===== config.mk =====
export PLATFORM = asap7
export DESIGN_NAME = matmul_stream_engine_flat
export DESIGN_NICKNAME = d
export VERILOG_FILES = /design/src/rtl/matmul_stream_engine_pkg.sv /design/src/rtl/matmul_stream_engine_if.sv /design/src/rtl/matmul_stream_engine_mac.sv /design/src/rtl/matmul_stream_engine.sv /design/src/flat_wrapper.sv
export SDC_FILE = /design/constraint.sdc
export NUM_CORES = 1
export LEC_CHECK = 0
export ABC_AREA = 1
export BUFFER_PORTS_ARGS = -buffer_cell BUFx2_ASAP7_75t_R
export CAP_MARGIN = 40
export CORE_ASPECT_RATIO = 0.5
export CORE_UTILIZATION = 55
export CORNER = WC
export DETAILED_ROUTE_END_ITERATION = 16
export GPL_TIMING_DRIVEN = 0
export PLACE_DENSITY = 0.73
export SYNTH_ARGS = -nofsm -noshare
export SYNTH_HDL_FRONTEND = slang
export SYNTH_HIERARCHICAL = 1
export SYNTH_MINIMUM_KEEP_SIZE = 0
export SYNTH_SLANG_ARGS = --single-unit

===== constraint.sdc =====
# times in ps, capacitances in fF
create_clock -name clk -period 2690 [get_ports clk]
set_input_delay 538 -clock clk [delete_from_list [all_inputs] [get_ports clk]]
set_output_delay 538 -clock clk [all_outputs]
set_load 0.5 [all_outputs]

===== src/rtl/matmul_stream_engine_pkg.sv =====
// Shared state encoding and elaboration helpers for matmul_stream_engine.
package matmul_stream_pkg;

  localparam logic [2:0] ST_IDLE    = 3'd0;
  localparam logic [2:0] ST_GET_A   = 3'd1;
  localparam logic [2:0] ST_GET_B   = 3'd2;
  localparam logic [2:0] ST_COMPUTE = 3'd3;
  localparam logic [2:0] ST_SEND    = 3'd4;

  // Index width with a floor of one bit so single-entry ranges still get a counter.
  function automatic int clog2(input int value);
    int w;
    w = 1;
    while ((1 << w) < value) w++;
    return w;
  endfunction

  function automatic bit dw_legal(input int dw);
    return (dw == 8) || (dw == 16);
  endfunction

endpackage


===== src/rtl/matmul_stream_engine_if.sv =====
// Byte-stream handshake and status bundle between the UART byte side and the engine.
interface matmul_stream_engine_if;
  logic [7:0] in_data;
  logic       in_valid;
  logic       in_ready;
  logic [7:0] out_data;
  logic       out_valid;
  logic       out_ready;
  logic       busy;
  logic       err;
  logic [3:0] dim;

  modport master (
    output in_data, in_valid, out_ready,
    input  in_ready, out_data, out_valid, busy, err, dim
  );

  modport slave (
    input  in_data, in_valid, out_ready,
    output in_ready, out_data, out_valid, busy, err, dim
  );
endinterface


===== src/rtl/matmul_stream_engine_mac.sv =====
// Single multiply-accumulate unit; MATMUL_SIGNED_EN selects two's-complement operands.
// sum is the accumulator's next value so the caller can capture a finished dot product.
module matmul_mac #(
  parameter int DW    = 8,
  parameter int ACC_W = 18
) (
  input  logic             clk,
  input  logic             rst_n,
  input  logic             clr,
  input  logic             en,
  input  logic [DW-1:0]    a,
  input  logic [DW-1:0]    b,
  output logic [ACC_W-1:0] sum
);

  logic [ACC_W-1:0] a_ext_s;
  logic [ACC_W-1:0] b_ext_s;
  logic [ACC_W-1:0] prod_s;
  logic [ACC_W-1:0] acc_r;

  // Extend operands; the low ACC_W product bits are then correct in both arithmetic modes.
  always_comb begin
`ifdef MATMUL_SIGNED_EN
    a_ext_s = {{(ACC_W-DW){a[DW-1]}}, a};
    b_ext_s = {{(ACC_W-DW){b[DW-1]}}, b};
`else
    a_ext_s = {{(ACC_W-DW){1'b0}}, a};
    b_ext_s = {{(ACC_W-DW){1'b0}}, b};
`endif
    prod_s = a_ext_s * b_ext_s;
    if (clr) begin
      sum = prod_s;
    end else begin
      sum = acc_r + prod_s;
    end
  end

  // Accumulator register.
  always_ff @(posedge clk or negedge rst_n) begin
    if (!rst_n) begin
      acc_r <= {ACC_W{1'b0}};
    end else if (en) begin
      acc_r <= sum;
    end else begin
      acc_r <= acc_r;
    end
  end

endmodule


===== src/rtl/matmul_stream_engine.sv =====
// Streaming N x N matrix multiply: size byte, A, B in; C out LSB-first per element.
// Define MATMUL_SIGNED_EN for two's-complement elements with sign-extended results.
module matmul_stream_engine
  import matmul_stream_pkg::*;
#(
  parameter int MAX_N = 4,
  parameter int DW    = 8
) (
  input logic                  clk,
  input logic                  rst_n,
  matmul_stream_engine_if.slave bus
);

  localparam int ACC_W     = 2*DW + $clog2(MAX_N);
  localparam int RES_BYTES = (ACC_W + 7) / 8;
  localparam int RW        = RES_BYTES * 8;
  // Illegal widths fall back to single-byte elements.
  localparam int EB        = dw_legal(DW) ? DW/8 : 1;
  localparam int IW        = clog2(MAX_N);
  localparam int AW        = clog2(MAX_N*MAX_N);
  localparam int BW        = clog2(RES_BYTES);

  logic [2:0]     state_r, state_nxt_s;
  logic [3:0]     dim_r;
  logic [IW-1:0]  i_r, j_r, k_r;
  logic           bsel_r;
  logic [7:0]     lo_r;
  logic [BW-1:0]  byte_cnt_r;
  logic [RW-1:0]  sreg_r;
  logic           in_ready_r, out_valid_r, busy_r, err_r;
  logic [DW-1:0]  mat_a_r [MAX_N*MAX_N];
  logic [DW-1:0]  mat_b_r [MAX_N*MAX_N];

  logic           in_fire_s, out_fire_s, size_ok_s, elem_done_s;
  logic           row_end_s, mat_end_s, last_byte_s;
  logic [IW-1:0]  last_s;
  logic [DW-1:0]  elem_s;
  logic [AW-1:0]  wr_addr_s, rd_a_s, rd_b_s;
  logic [ACC_W-1:0] mac_sum_s;
  logic [RW-1:0]  res_ext_s;

  assign bus.in_ready  = in_ready_r;
  assign bus.out_valid = out_valid_r;
  assign bus.out_data  = sreg_r[7:0];
  assign bus.busy      = busy_r;
  assign bus.err       = err_r;
  assign bus.dim       = dim_r;

  // Handshake qualifiers, element assembly and storage addressing.
  always_comb begin
    in_fire_s   = bus.in_valid && in_ready_r;
    out_fire_s  = out_valid_r && bus.out_ready;
    size_ok_s   = (bus.in_data >= 8'd1) && (bus.in_data <= 8'(MAX_N));
    elem_done_s = (EB == 1) || bsel_r;
    last_s      = IW'(dim_r - 4'd1);
    row_end_s   = (j_r == last_s);
    mat_end_s   = row_end_s && (i_r == last_s);
    last_byte_s = (byte_cnt_r == BW'(RES_BYTES - 1));
    if (EB == 1) begin
      elem_s = DW'(bus.in_data);
    end else begin
      elem_s = DW'({bus.in_data, lo_r});
    end
    wr_addr_s = AW'(i_r) * AW'(MAX_N) + AW'(j_r);
    rd_a_s    = AW'(i_r) * AW'(MAX_N) + AW'(k_r);
    rd_b_s    = AW'(k_r) * AW'(MAX_N) + AW'(j_r);
`ifdef MATMUL_SIGNED_EN
    res_ext_s = {{(RW-ACC_W){mac_sum_s[ACC_W-1]}}, mac_sum_s};
`else
    res_ext_s = {{(RW-ACC_W){1'b0}}, mac_sum_s};
`endif
  end

  matmul_mac #(.DW(DW), .ACC_W(ACC_W)) u_mac (
    .clk   (clk),
    .rst_n (rst_n),
    .clr   (k_r == {IW{1'b0}}),
    .en    (state_r == ST_COMPUTE),
    .a     (mat_a_r[rd_a_s]),
    .b     (mat_b_r[rd_b_s]),
    .sum   (mac_sum_s)
  );

  // Next-state decode.
  always_comb begin
    state_nxt_s = state_r;
    case (state_r)
      ST_IDLE: begin
        if (in_fire_s && size_ok_s) state_nxt_s = ST_GET_A;
        else                        state_nxt_s = ST_IDLE;
      end
      ST_GET_A: begin
        if (in_fire_s && elem_done_s && mat_end_s) state_nxt_s = ST_GET_B;
        else                                      state_nxt_s = ST_GET_A;
      end
      ST_GET_B: begin
        if (in_fire_s && elem_done_s && mat_end_s) state_nxt_s = ST_COMPUTE;
        else                                      state_nxt_s = ST_GET_B;
      end
      ST_COMPUTE: begin
        if (k_r == last_s) state_nxt_s = ST_SEND;
        else               state_nxt_s = ST_COMPUTE;
      end
      ST_SEND: begin
        if (out_fire_s && last_byte_s) state_nxt_s = mat_end_s ? ST_IDLE : ST_COMPUTE;
        else                           state_nxt_s = ST_SEND;
      end
      default: state_nxt_s = ST_IDLE;
    endcase
  end

  // Control state, counters, result shifter and registered outputs.
  always_ff @(posedge clk or negedge rst_n) begin
    if (!rst_n) begin
      state_r     <= ST_IDLE;
      dim_r       <= 4'd0;
      i_r         <= {IW{1'b0}};
      j_r         <= {IW{1'b0}};
      k_r         <= {IW{1'b0}};
      bsel_r      <= 1'b0;
      lo_r        <= 8'd0;
      byte_cnt_r  <= {BW{1'b0}};
      sreg_r      <= {RW{1'b0}};
      in_ready_r  <= 1'b0;
      out_valid_r <= 1'b0;
      busy_r      <= 1'b0;
      err_r       <= 1'b0;
    end else begin
      state_r     <= state_nxt_s;
      in_ready_r  <= (state_nxt_s == ST_IDLE) || (state_nxt_s == ST_GET_A) ||
                     (state_nxt_s == ST_GET_B);
      out_valid_r <= (state_nxt_s == ST_SEND);
      busy_r      <= (state_nxt_s != ST_IDLE);
      err_r       <= (state_r == ST_IDLE) && in_fire_s && !size_ok_s;
      case (state_r)
        ST_IDLE: begin
          if (in_fire_s && size_ok_s) begin
            dim_r  <= bus.in_data[3:0];
            i_r    <= {IW{1'b0}};
            j_r    <= {IW{1'b0}};
            k_r    <= {IW{1'b0}};
            bsel_r <= 1'b0;
          end
        end
        ST_GET_A, ST_GET_B: begin
          if (in_fire_s) begin
            if (elem_done_s) begin
              bsel_r <= 1'b0;
              j_r    <= row_end_s ? {IW{1'b0}} : j_r + 1'b1;
              if (row_end_s) i_r <= mat_end_s ? {IW{1'b0}} : i_r + 1'b1;
            end else begin
              lo_r   <= bus.in_data;
              bsel_r <= 1'b1;
            end
          end
        end
        ST_COMPUTE: begin
          if (k_r == last_s) begin
            k_r        <= {IW{1'b0}};
            sreg_r     <= res_ext_s;
            byte_cnt_r <= {BW{1'b0}};
          end else begin
            k_r <= k_r + 1'b1;
          end
        end
        ST_SEND: begin
          if (out_fire_s) begin
            if (last_byte_s) begin
              byte_cnt_r <= {BW{1'b0}};
              j_r        <= row_end_s ? {IW{1'b0}} : j_r + 1'b1;
              if (row_end_s) i_r <= mat_end_s ? {IW{1'b0}} : i_r + 1'b1;
            end else begin
              byte_cnt_r <= byte_cnt_r + 1'b1;
              sreg_r     <= {8'd0, sreg_r[RW-1:8]};
            end
          end
        end
        default: begin
        end
      endcase
    end
  end

  // Matrix storage has no reset; a job always rewrites every element it reads.
  always_ff @(posedge clk) begin
    if (in_fire_s && elem_done_s && (state_r == ST_GET_A)) mat_a_r[wr_addr_s] <= elem_s;
    if (in_fire_s && elem_done_s && (state_r == ST_GET_B)) mat_b_r[wr_addr_s] <= elem_s;
  end

endmodule


===== src/flat_wrapper.sv =====
// flat-port wrapper written by rule: the top's interface ports become plain ports
module matmul_stream_engine_flat import matmul_stream_pkg::*;
#(
  parameter int MAX_N = 4,
  parameter int DW    = 8
)
  (clk, rst_n, bus_in_data, bus_in_valid, bus_out_ready, bus_in_ready, bus_out_data, bus_out_valid, bus_busy, bus_err, bus_dim);
  matmul_stream_engine_if bus_i ();
  input logic clk;
  input logic rst_n;
  input wire logic [$bits(bus_i.in_data)-1:0] bus_in_data;
  input wire logic [$bits(bus_i.in_valid)-1:0] bus_in_valid;
  input wire logic [$bits(bus_i.out_ready)-1:0] bus_out_ready;
  output wire logic [$bits(bus_i.in_ready)-1:0] bus_in_ready;
  output wire logic [$bits(bus_i.out_data)-1:0] bus_out_data;
  output wire logic [$bits(bus_i.out_valid)-1:0] bus_out_valid;
  output wire logic [$bits(bus_i.busy)-1:0] bus_busy;
  output wire logic [$bits(bus_i.err)-1:0] bus_err;
  output wire logic [$bits(bus_i.dim)-1:0] bus_dim;
  assign bus_i.in_data = bus_in_data;
  assign bus_i.in_valid = bus_in_valid;
  assign bus_i.out_ready = bus_out_ready;
  assign bus_in_ready = bus_i.in_ready;
  assign bus_out_data = bus_i.out_data;
  assign bus_out_valid = bus_i.out_valid;
  assign bus_busy = bus_i.busy;
  assign bus_err = bus_i.err;
  assign bus_dim = bus_i.dim;
  matmul_stream_engine #(.MAX_N(MAX_N), .DW(DW)) u_core (.clk(clk), .rst_n(rst_n), .bus(bus_i));
endmodule

-- After elaboration in Yosys (flattened, before gate mapping)
Memories as Yosys holds them, arrays and structs flattened.
Cells that the tools add are included.
- eq/ne operators: 17
- muxes and demuxes: 34
- reductions and logical operators: 27
- add/subtract/negate cells: 9
- multiply operators: 1
- $lt $le $gt $ge: 2
- operator list (cell ; count):
    24-bit 2-to-1 mux ; 3
    24-bit case mux with 2 select lines ; 1
    2-bit 2-to-1 mux ; 16
    18-bit by 16-bit adder with 18-bit output ; 1
    18-bit 2-to-1 mux ; 1
    8-bit by 8-bit multiplier with 16-bit output ; 1
    3-bit case mux with 5 select lines ; 1
    4-bit by 2-bit adder with 4-bit output ; 3
    2-bit case mux with 3 select lines ; 2
    1-bit logical AND ; 11
    2-bit by 1-bit != test with 1-bit output, second input constant ; 5
    3-bit by 2-bit == test with 1-bit output, second input constant ; 3
    2-bit by 1-bit adder with 2-bit output, second input constant ; 4
    8-bit by 1-bit >= comparator with 1-bit output, second input constant ; 1
    8-bit by 3-bit less-or-equal comparator with 1-bit output, second input constant ; 1
    2-bit case mux with 2 select lines ; 2
    2-bit == test ; 3
    3-bit by 1-bit == test with 1-bit output, second input constant ; 2
    3-bit == test, second input constant ; 2
    3-bit zero test ; 2
    1-bit 2-to-1 mux ; 6
    3-bit 2-to-1 mux ; 2
    3-bit nonzero test ; 2
    5-bit AND reduction ; 1
    other kinds (11) ; 14
- RAM bits: 256
- input bits: 12
- memories: 2
- flip-flop bits (word level): 61
- word-level logic and storage cells: 104
- output and inout port bits: 16
- memory list (name ; depth ; width ; rd ports ; clocked after Yosys merged registers in ; wr ports ; RTL line ; source):
    u_core.mat_a_r ; 16 ; 8 ; 1 ; 0 ; 1 ; matmul_stream_engine.sv:31 ; logic [DW-1:0] mat_a_r [MAX_N*MAX_N];
    u_core.mat_b_r ; 16 ; 8 ; 1 ; 0 ; 1 ; matmul_stream_engine.sv:32 ; logic [DW-1:0] mat_b_r [MAX_N*MAX_N];

-- Logic depth before layout (Yosys ltp)
Gate-level depths: netlist (run 1).
- word-level depth: 9
- gate-level depth with buffers: 39
- mapped depth without buffers: 36

-- Hierarchy
The synthesis (run 1) kept the hierarchy.
- by module, submodules not included (module ; times used ; sequential area each (µm²) ; area each (µm²) ; cells each):
    matmul_stream_engine ; 1 ; 88.296 ; 206.380 ; 1675
    matmul_mac ; 1 ; 6.823 ; 61.950 ; 566

-- Worst setup path before layout (run 1)
Ideal clock, no wire load.
- path kind: register to register
- start: register u_core.k_r[1]
- end: register u_core.sreg_r[15]
- arrival time: 1501.2 ps
- setup time: 40.7 ps
- clock period less this slack: 1541.9 ps
- required time: 2649.3 ps
- path slack: 1148.1 ps
- cell stages (with the launch flop): 36
- path buffers: 4
- cell sequence: DFFASRHQNx1 INVx1 NOR2x1 BUFx2 BUFx2 AOI22x1 AOI21x1 OR4x1 BUFx2 AND2x2 XOR2x2 AO32x1 BUFx2 FAx1 INVx1 FAx1 INVx1 FAx1 INVx1 FAx1 OR2x2 OA21x2 AOI21x1 AOI21x1 OAI21x1 NAND2x1 AOI21x1 NAND2x1 AOI21x1 NAND2x1 AOI21x1 XOR2x2 AOI21x1 INVx1 INVx1 OAI22x1
- word-level cells in the longest chain between the ends: 7
- elaborated cells between the ends (all ways): 13
- those cells by class: 3 x add/sub; 1 x mul; 2 x eq/ne; 3 x mux; 2 x reduce/logical; 2 x memory
- RTL lines (element ; RTL line ; source):
    start, declared ; matmul_stream_engine.sv:25 ; logic [IW-1:0] i_r, j_r, k_r;
    start signal, assigned ; matmul_stream_engine.sv:119 ; k_r <= {IW{1'b0}};
    start signal, assigned ; matmul_stream_engine.sv:141 ; k_r <= {IW{1'b0}};
    start signal, assigned ; matmul_stream_engine.sv:159 ; k_r <= {IW{1'b0}};
    4-bit by 2-bit adder with 4-bit output (on tied branches) ; matmul_stream_engine.sv:65, matmul_stream_engine.sv:66 ;
    memory read 16 x 8 bit (on tied branches) ; - ;
    8-bit by 8-bit multiplier with 16-bit output ; matmul_stream_engine_mac.sv:30 ; prod_s = a_ext_s * b_ext_s;
    18-bit by 16-bit adder with 18-bit output ; matmul_stream_engine_mac.sv:34 ; sum = acc_r + prod_s;
    18-bit 2-to-1 mux * ; matmul_stream_engine_mac.sv:31 ; if (clr) begin
    via u_core.mac_sum_s[15] ; matmul_stream_engine.sv:39 ; logic [ACC_W-1:0] mac_sum_s;
    24-bit 2-to-1 mux * ; matmul_stream_engine.sv:158 ; if (k_r == last_s) begin
    24-bit case mux with 2 select lines * ; matmul_stream_engine.sv:135 ; case (state_r)
    end signal, assigned ; matmul_stream_engine.sv:123 ; sreg_r <= {RW{1'b0}};
    end signal, assigned ; matmul_stream_engine.sv:160 ; sreg_r <= res_ext_s;
    end signal, assigned ; matmul_stream_engine.sv:174 ; sreg_r <= {8'd0, sreg_r[RW-1:8]};
    end, declared ; matmul_stream_engine.sv:29 ; logic [RW-1:0] sreg_r;
Mark *: on every way through the listed nets, which the timed path passes. The rest lies on a longest branch. The select of a mux whose other input is x is not followed.
A chain may end at the register's enable or synchronous reset.

-- Worst setup path after layout (run 1)
Same ends and word-level chain as after synthesis.

==> results of run 1 <==
cells in the mapped netlist (all sizes together):
library cell  count  area [um^2]
TIEHI             2       0.0875
AND2             80         7.17
XOR2             44         7.09
AOI21            81         9.45
DFFASRHQN        54         20.5
NAND3            10         1.87
AND4              1        0.102
OR2               5        0.437
DFFHQN          256         74.6
XNOR2             6        0.962
NOR3              4        0.642
AND3              9        0.787
OA22              2        0.292
OA21            133         13.6
BUF             164         13.6
AO21            284         24.9
AO22             36         4.72
AOI22            46         6.71
AOI211            1        0.175
NAND2           147         13.0
NOR2            310         27.2
OAI21            63         7.35
INV             388         17.1
OR4               6        0.612
OAI22            10         1.46
FA               40         8.16
OR3              40         3.50
MAJ               1        0.131
OA211            15         1.75
AO32              3        0.350
metrics by stage:
step           power [mW]  cells  utilization  hold slack, ps
6_report            0.399   2490        0.592            82.4
4_1_cts             0.398   2490        0.592            82.8
5_1_grt             0.411   2490        0.592            84.9
2_1_floorplan       0.297   2293            -            78.8
3_5_place_dp        0.323   2460        0.577            83.1
3_3_place_gp        0.322   2458        0.576            80.9
worst paths after layout:
path                                        from                end  cells past startpoint
worst max register to register     u_core/k_r[1]  u_core/sreg_r[15]                     35
worst max-delay path               u_core/k_r[1]  u_core/sreg_r[15]                     35
max in group asynchronous                  rst_n  u_core/bus.dim[0]                      2
worst min-delay path            u_core/sreg_r[8]   u_core/sreg_r[8]                      1
min in group asynchronous                  rst_n   u_core/sreg_r[6]                      1
worst min register to register  u_core/sreg_r[8]   u_core/sreg_r[8]                      1
critical path: cells and delay by family, from the launching register on:
family	cells	cell delay, ps
buffers and inverters	10	458
adder cells (fa/ha/maj)	4	418
AO/OA/AOI/OAI	12	346
AND/OR/NAND/NOR	7	305
flip-flops	1	134
XOR/XNOR	2	82
metal layers:
| layer | vias to the layer above | routed length (um) |
|---|---|---|
| M1 | 7098 | - |
| M2 | 9918 | 2320 |
| M3 | 1036 | 2680 |
| M4 | 68 | 621 |
| M5 | 0 | 85 |
| M6 | 0 | 0 |
| M7 | - | 0 |
cell type report:
type	instances	share of cell area
plain buffers	164	0.0479
clock buffers	21	0.0216
well taps	143	0.0147
repair buffers	24	0.00744
inverters	388	0.0602
tie cells	54	0.00832
multi-input cells	1377	0.501
flip-flops and latches	310	0.335
clock inverters	9	0.00349
layout by cell type, fill, tap and decap left out, drive strengths merged, types with 4 or more instances in the layout:
cell type and n:
AND3 9, NOR3 4, OA21 133, XOR2 44
AO21 284, INV 396, NAND2 147, AO22 36
TIEHI 54, DFFASRHQN 54, NAND3 10, AOI21 81
AND2 80, BUF 209, AOI22 46, OR4 6
FA 40, OR2 5, NOR2 310, OA211 15
OR3 40, OAI22 10, XNOR2 6, DFFHQN 256
OAI21 63
flip-flops by register name, indices dropped and copies added, names as in the netlist, 4 cells and up:
| signal | cells |
|---|---|
| u_core/u_mac/acc_r | 18 |
| u_core/bus.dim | 4 |
| u_core/mat_b_r | 128 |
| u_core/sreg_r | 18 |
| u_core/mat_a_r | 128 |
logic make-up after synthesis:
group,after synthesis,synth area share
other,2,0.000326
AO/OA/AOI/OAI,674,0.263
flip-flops,310,0.354
AND/OR/NAND/NOR,612,0.206
XOR/XNOR,50,0.0300
adder cells (fa/ha/maj),41,0.0309
buffers and inverters,552,0.114
power by group through the flow:
stage / clock [mW] / combinational, mW / sequential, mW
2_1_floorplan: 0 / 0.154 / 0.143
3_3_place_gp: 0 / 0.178 / 0.144
3_5_place_dp: 0 / 0.179 / 0.144
4_1_cts: 0.0777 / 0.180 / 0.141
5_1_grt: 0.0808 / 0.189 / 0.142
6_report: 0.0777 / 0.180 / 0.141
==> run_results.csv, run 1 <==
group,metric,value,unit
outcome,status,"completed",
pwr,p_clk_frac,0.195,
detailed_routing,ant_nets,0,
setup_path,rrSetupSlack,891,ps
global_routing,grt_pass1_wl,8710,um
place,port_buffers,22,
place,place_area,277,um^2
detailed_routing,drc,0,
floorplan,die-area,586,um^2
global_routing,use_m2,0.303,
detailed_routing,drt_iter0_markers,413,
detailed_routing,dr.pass1.iters,6,
clocking,ctsResizeCount,0,
yosys,synth_cell_types,42,
pwr,p_int,0.243,mW
final_layout,area_delta_synth_final,5.84,%
final_layout,design_area,284,um^2
sta,finalCritPeriodShare,0.669,
floorplan,die_h,17.6,um
global_routing,grt-ovfl-total,0,
sta,min_period,1799,ps
final_layout,final-seq-area,95.1,um^2
floorplan,ios,28,
pwr,ir_worst_vdd,0.667,mV
clocking,clkSinkCount,310,
setup_path,cp-end-kind,"register",
pwr,p_comb_frac,0.452,
yosys,syn_area_per_cell,0.120,um^2
yosys,syn_area,268,um^2
setup_path,worstPathRequired,2773,ps
final_layout,multi_input_area,142,um^2
yosys,ys_ff_latch,310,
detailed_routing,avgRoutedWirePerCell,2.29,um
yosys,synthCells,2241,
clocking,cts_tree,"done",
pwr,p_sw_frac,0.380,
detailed_routing,avgViaCountPerCell,7.28,
final_layout,fillers,2584,
sta,setup_viol,0,
clocking,htree_levels,1,
pwr,switchingPower,0.152,mW
yosys,yosysWarningCount,34,
sta,hold_viol,0,
final_layout,diodes,0,
sta,slew_headroom,0.281,
setup_path,critPathMaxFanout,10,
setup_path,setup.worst_path.start_class,"register",
clocking,cts_setup_buffers,0,
sta,timing.final.ws_setup,891,ps
setup_path,crit_path_frequent_cell,"AOI21x1",
run,cap_viol_max_count,0,
setup_path,critPathKind,"register to register",
global_routing,top_usage_layer,"M2",
yosys,yosysSeqAreaShare,0.354,
pwr,p_per_area,1400,nW/um^2
sta,rsz0062_at_grt,"no",
pwr,leakagePower,3780,nW
sta,worst_pin_slew,230,ps
final_layout,final_layout_size_suffix_gt1_frac,0.221,
setup_path,cpMaxStageDelayCell,"FAx1",
global_routing,m3_usage,0.234,
clocking,clk_path_buf_depth,3,
final_layout,nets,2388,
clocking,ctsHoldBuffers,0,
setup_path,slowest_delay,166,ps
clocking,path_clk_slew,25,ps
floorplan,start_util,0.560,
clocking,root_buffer,"BUFx8",
clocking,clock_latency,129,ps
place,pre_cts_slack,904,ps
place,gp_congestion,0.608,
place,hpwl,4310,um
global_routing,grt_usage,0.118,
global_routing,grt_pass1_vias,16100,
detailed_routing,wl,5700,um
sta,fmax,0.556,GHz
detailed_routing,vias,18100,
sta,fin_tns_setup,0,ps
sta,skew,15.0,ps
setup_path,crit_arrival,1882,ps
floorplan,row_count,57,
clocking,numCtsBuffers,17,
worst_hold_path,hold_class,"register to register",
pwr,seq_power_share,0.353,
global_routing,grt_max_degree,27,
floorplan,core_area,480,um^2
global_routing,grt_use_m4,0.0221,
floorplan,fp.dieW,33.2,um
sta,maxSlewViolCount,0,
No activity file was read; power rests on OpenSTA's default activity.
==> run 2, diff against run 1 <==
- PLACE_DENSITY: 0.73 -> 0.76
- clock period: 2690 -> 1603 ps (I/O delays scaled with it)
==> run_results.csv, run 2 (synthesis results as in run 1) <==
group,metric,value,unit
global_routing,grt_use_m4,0.0301,
sta,finalCritPeriodShare,0.963,
sta,slew_headroom,0.393,
global_routing,use_m2,0.290,
pwr,p_per_area,2340,nW/um^2
detailed_routing,avgViaCountPerCell,7.36,
detailed_routing,drt_iter0_markers,416,
final_layout,area_delta_synth_final,6.40,%
global_routing,grt_pass1_vias,16400,
floorplan,fp.dieW,33.2,um
setup_path,worstPathRequired,1695,ps
floorplan,die_h,17.6,um
setup_path,cpMaxStageDelayCell,"DFFASRHQNx1",
final_layout,nets,2403,
clocking,ctsHoldBuffers,0,
setup_path,slowest_delay,105,ps
floorplan,row_count,57,
final_layout,fin_util,0.595,
clocking,htree_levels,1,
detailed_routing,ant_nets,0,
detailed_routing,vias,18400,
global_routing,grt_pass1_wl,8640,um
clocking,path_clk_slew,25,ps
final_layout,diodes,0,
setup_path,critPathKind,"register to register",
place,port_buffers,22,
pwr,ir_worst_vdd,1.12,mV
sta,min_period,1543,ps
global_routing,grt_max_degree,31,
global_routing,grt_usage,0.116,
pwr,power,0.669,mW
global_routing,top_usage_layer,"M2",
global_routing,grt-ovfl-total,0,
place,hpwl,4250,um
global_routing,m3_usage,0.230,
sta,worst_pin_slew,194,ps
setup_path,critPathMaxFanout,10,
setup_path,crit_arrival,1635,ps
detailed_routing,avgRoutedWirePerCell,2.24,um
place,place_area,277,um^2
clocking,numCtsBuffers,17,
final_layout,final_layout_size_suffix_gt1_frac,0.229,
sta,skew,13.9,ps
place,gp_congestion,0.610,
worst_hold_path,hold_class,"register to register",
final_layout,final_cell_mix,"INVx1, NOR2x1, AO21x1, DFFHQNx1, NAND2x1",
detailed_routing,wl,5620,um
floorplan,core_area,480,um^2
clocking,root_buffer,"BUFx8",
final_layout,final_common_cell,"INVx1",
outcome,status,"completed",
floorplan,die-area,586,um^2
sta,maxSlewViolCount,0,
sta,fin_tns_setup,0,ps
clocking,clock_latency,128,ps
floorplan,start_util,0.560,
floorplan,ios,28,
sta,fmax,0.648,GHz
setup_path,crit_path_frequent_cell,"INVx1",
sta,holdWs,80.3,ps
final_layout,top_regs,"u_core/mat_a_r: 128 flops, u_core/mat_b_r: 128 flops",
clocking,cts_tree,"done",
clocking,clk_path_buf_depth,3,
setup_path,setup.worst_path.start_class,"register",
sta,hold_viol,0,
sta,setup_viol,0,
detailed_routing,dr.pass1.iters,4,
clocking,clkSinkCount,310,
final_layout,design_area,286,um^2
run,cap_viol_max_count,0,
pwr,leakagePower,3820,nW
detailed_routing,drc,0,
setup_path,cp-end-kind,"register",
run 2: cell types whose count changed in the layout (fill, tap and decap cells not counted), moves of 2 or more:
cell | before | now
INVx5 | 0 | 3
BUFx2 | 132 | 134
INVx1 | 380 | 376
INVx2 | 7 | 11
NAND2x2 | 3 | 6
BUFx10 | 0 | 2
NOR2x1 | 308 | 306
INVx3 | 7 | 2
NAND2x1 | 144 | 141
BUFx24 | 2 | 0
NOR2x2 | 2 | 4
BUFx3 | 39 | 53
run 2: timing repair:
item                                    4_1_cts  5_1_grt
gates cloned                                  0        0
endpoints found under the setup margin       18       11
resized for setup                             0       22
setup buffers                                10        7
pin swaps                                     5        7
run 2: area by class of cell:
| class | count | area, um^2 |
|---|---|---|
| Timing Repair Buffer | 40 | 3.25 |
| Fill cell | 2619 | 194 |
| Clock inverter | 7 | 1.20 |
| Clock buffer | 23 | 5.79 |
| Inverter | 388 | 17.2 |
| Tie cell | 54 | 2.36 |
| Buffer | 163 | 13.7 |
| Multi-Input combinational cell | 1377 | 143 |
| Tap cell | 143 | 4.17 |
| Sequential cell | 310 | 95.1 |
run 2: per-layer routing:
| metal | vias up | routed length, um |
|---|---|---|
| M1 | 7127 | - |
| M2 | 10100 | 2190 |
| M3 | 1095 | 2640 |
| M4 | 78 | 710 |
| M5 | 2 | 80 |
| M6 | 0 | 3 |
| M7 | - | 0 |
run 2: final timing paths:
kind | start | endpoint | slack (ps) | depth (start not counted)
max in group asynchronous | rst_n | u_core/j_r[0] | 1283 | 2
min reg2reg | u_core/sreg_r[8] | u_core/sreg_r[8] | 80 | 1
min | u_core/sreg_r[8] | u_core/sreg_r[8] | 80 | 1
max reg2reg | u_core/k_r[1] | u_core/sreg_r[16] | 60 | 36
min in group asynchronous | rst_n | u_core/sreg_r[15] | 205 | 1
max | u_core/k_r[1] | u_core/sreg_r[16] | 60 | 36
run 2: report_power, final:
group | internal [mW] | leakage [nW] | switching (mW)
Combinational | 0.125 | 2850 | 0.179
Sequential | 0.223 | 824 | 0.0117
Clock | 0.0614 | 137 | 0.0646
run 2: critical path: cells and delay by family, from the launching register on:
kind            cells  cell delay [ps]
buf+inv            10              408
compound gates     11              315
simple gates        9              307
fa+ha+maj           5              292
flops               1              105
xor+xnor            1               71
run 2: metrics by stage:
step | std cells | setup WS (ps)
2_1_floorplan | 2293 | 61.1
3_3_place_gp | 2458 | -163
3_5_place_dp | 2459 | -164
4_1_cts | 2499 | 10.1
5_1_grt | 2505 | -1.69
6_report | 2505 | 59.7
==> run 3, diff against run 2 <==
- MAX_ROUTING_LAYER: default -> M5
==> run_results.csv, run 3 (synthesis results as in run 1) <==
group,metric,value,unit
outcome,status,"completed",
floorplan,row_count,57,
clocking,numCtsBuffers,17,
setup_path,critPathMaxFanout,10,
sta,worst_pin_slew,194,ps
sta,min_period,1541,ps
pwr,switchingPower,0.255,mW
detailed_routing,m3_length,2650,um
clocking,clock_latency,129,ps
setup_path,setup.worst_path.start_class,"register",
detailed_routing,vias,18300,
final_layout,final_common_cell,"INVx1",
clocking,root_buffer,"BUFx8",
detailed_routing,wl,5610,um
pwr,p_clk_frac,0.188,
floorplan,die_h,17.6,um
setup_path,crit_path_frequent_cell,"AOI21x1",
detailed_routing,avgRoutedWirePerCell,2.24,um
floorplan,core_area,480,um^2
detailed_routing,wl_m4,692,um
final_layout,final_layout_size_suffix_gt1_frac,0.229,
sta,maxSlewViolCount,0,
setup_path,critPathKind,"register to register",
final_layout,fillers,2621,
pwr,p_int,0.409,mW
final_layout,area_delta_synth_final,6.33,%
global_routing,grt_pass1_wl,8640,um
pwr,p_per_area,2340,nW/um^2
global_routing,grt_max_degree,31,
final_layout,final_cell_mix,"INVx1, NOR2x1, AO21x1, DFFHQNx1, NAND2x1",
clocking,htree_levels,1,
floorplan,start_util,0.560,
global_routing,grt_pass1_vias,16300,
setup_path,cp-end-kind,"register",
detailed_routing,ant_nets,0,
setup_path,worstPathRequired,1692,ps
sta,skew,14.7,ps
detailed_routing,drt_iter0_markers,376,
detailed_routing,drc,0,
final_layout,design_area,285,um^2
detailed_routing,drt-m2-wl,2190,um
detailed_routing,avgViaCountPerCell,7.33,
final_layout,fin_util,0.595,
final_layout,top_regs,"u_core/mat_a_r: 128 flops, u_core/mat_b_r: 128 flops",
pwr,leakagePower,3810,nW
place,port_buffers,22,
floorplan,ios,28,
clocking,ctsHoldBuffers,0,
pwr,p_sw_frac,0.382,
place,place_area,277,um^2
setup_path,slowest_delay,105,ps
setup_path,crit_arrival,1629,ps
clocking,cts_tree,"done",
sta,hold_viol,0,
sta,setup_viol,0,
place,hpwl,4250,um
pwr,power,0.668,mW
detailed_routing,dr.pass1.iters,4,
setup_path,cpMaxStageDelayCell,"DFFASRHQNx1",
run,cap_viol_max_count,0,
global_routing,grt_usage,0.151,
global_routing,grt-ovfl-total,0,
clocking,path_clk_slew,26,ps
pwr,ir_worst_vdd,1.11,mV
final_layout,diodes,0,
place,gp_congestion,0.693,
floorplan,fp.dieW,33.2,um
pwr,seq_power_share,0.353,
floorplan,die-area,586,um^2
sta,finalCritPeriodShare,0.961,
sta,slew_headroom,0.395,
pwr,p_comb_frac,0.459,
clocking,clkSinkCount,310,
clocking,clk_path_buf_depth,3,
final_layout,nets,2401,
sta,fmax,0.649,GHz
worst_hold_path,hold_class,"register to register",
## run 3: changes by cell type in the layout (fill, tap and decap cells not counted), sizes merged
cell | previous run | this run
BUF | 226 | 224
## run 3: area by class of cell
cell class                      count  area (um^2)  area share
Clock inverter                      7         1.20     0.00419
Buffer                            163         13.7      0.0480
Multi-Input combinational cell   1377          143       0.500
Clock buffer                       23         5.79      0.0203
Timing Repair Buffer               38         3.11      0.0109
Sequential cell                   310         95.1       0.333
Tap cell                          143         4.17      0.0146
Tie cell                           54         2.36     0.00828
Inverter                          388         17.2      0.0601
## run 3: power groups by stage
stage | clock (mW) | combinational, mW | sequential [mW]
5_1_grt | 0.131 | 0.321 | 0.237
3_3_place_gp | 0 | 0.295 | 0.241
4_1_cts | 0.126 | 0.304 | 0.235
3_5_place_dp | 0 | 0.298 | 0.242
6_report | 0.126 | 0.307 | 0.236
2_1_floorplan | 0 | 0.256 | 0.240
## run 3: metal layers
| metal | global-route usage | part of all wire | vias up |
|---|---|---|---|
| M7 | - | 0 | - |
| M6 | - | 0 | 0 |
| M5 | 0.0111 | 0.014 | 0 |
| M4 | 0.0295 | 0.12 | 76 |
| M3 | 0.231 | 0.47 | 1052 |
| M2 | 0.290 | 0.39 | 10100 |
| M1 | - | - | 7123 |
## run 3: repair_timing
item,in CTS,in global routing
endpoints found under the setup margin,18,10
resized for setup,0,20
setup buffers,10,5
pin swaps,5,7
## run 3: final timing paths
kind | cells past startpoint | slack, ps | endpoint | startpoint
worst max-delay path | 37 | 62 | u_core/sreg_r[17] | u_core/k_r[1]
worst min-delay path | 1 | 80 | u_core/sreg_r[8] | u_core/sreg_r[8]
worst max register to register | 37 | 62 | u_core/sreg_r[17] | u_core/k_r[1]
worst min register to register | 1 | 80 | u_core/sreg_r[8] | u_core/sreg_r[8]
max in group asynchronous | 2 | 1279 | u_core/j_r[1] | rst_n
min in group asynchronous | 1 | 205 | u_core/sreg_r[15] | rst_n
## run 3: worst max-delay path: cells and delay by family, from the launching register on
kind	cells	cell delay [ps]
xor+xnor	1	71
flops	1	105
simple gates	9	269
fa+ha+maj	5	326
buf+inv	10	398
compound gates	12	323
## run 3: stage by stage
step                      std cells  hold slack (ps)  TNS [ps]  setup WS [ps]
after floorplan                2293             78.8         0           61.1
after global placement         2458             81.0     -1585           -163
after detailed placement       2459             81.6     -1597           -164
after CTS                      2499             81.3         0           9.87
after global routing           2503             82.3     -2.17          -2.17
final                          2503             80.4         0           62.5
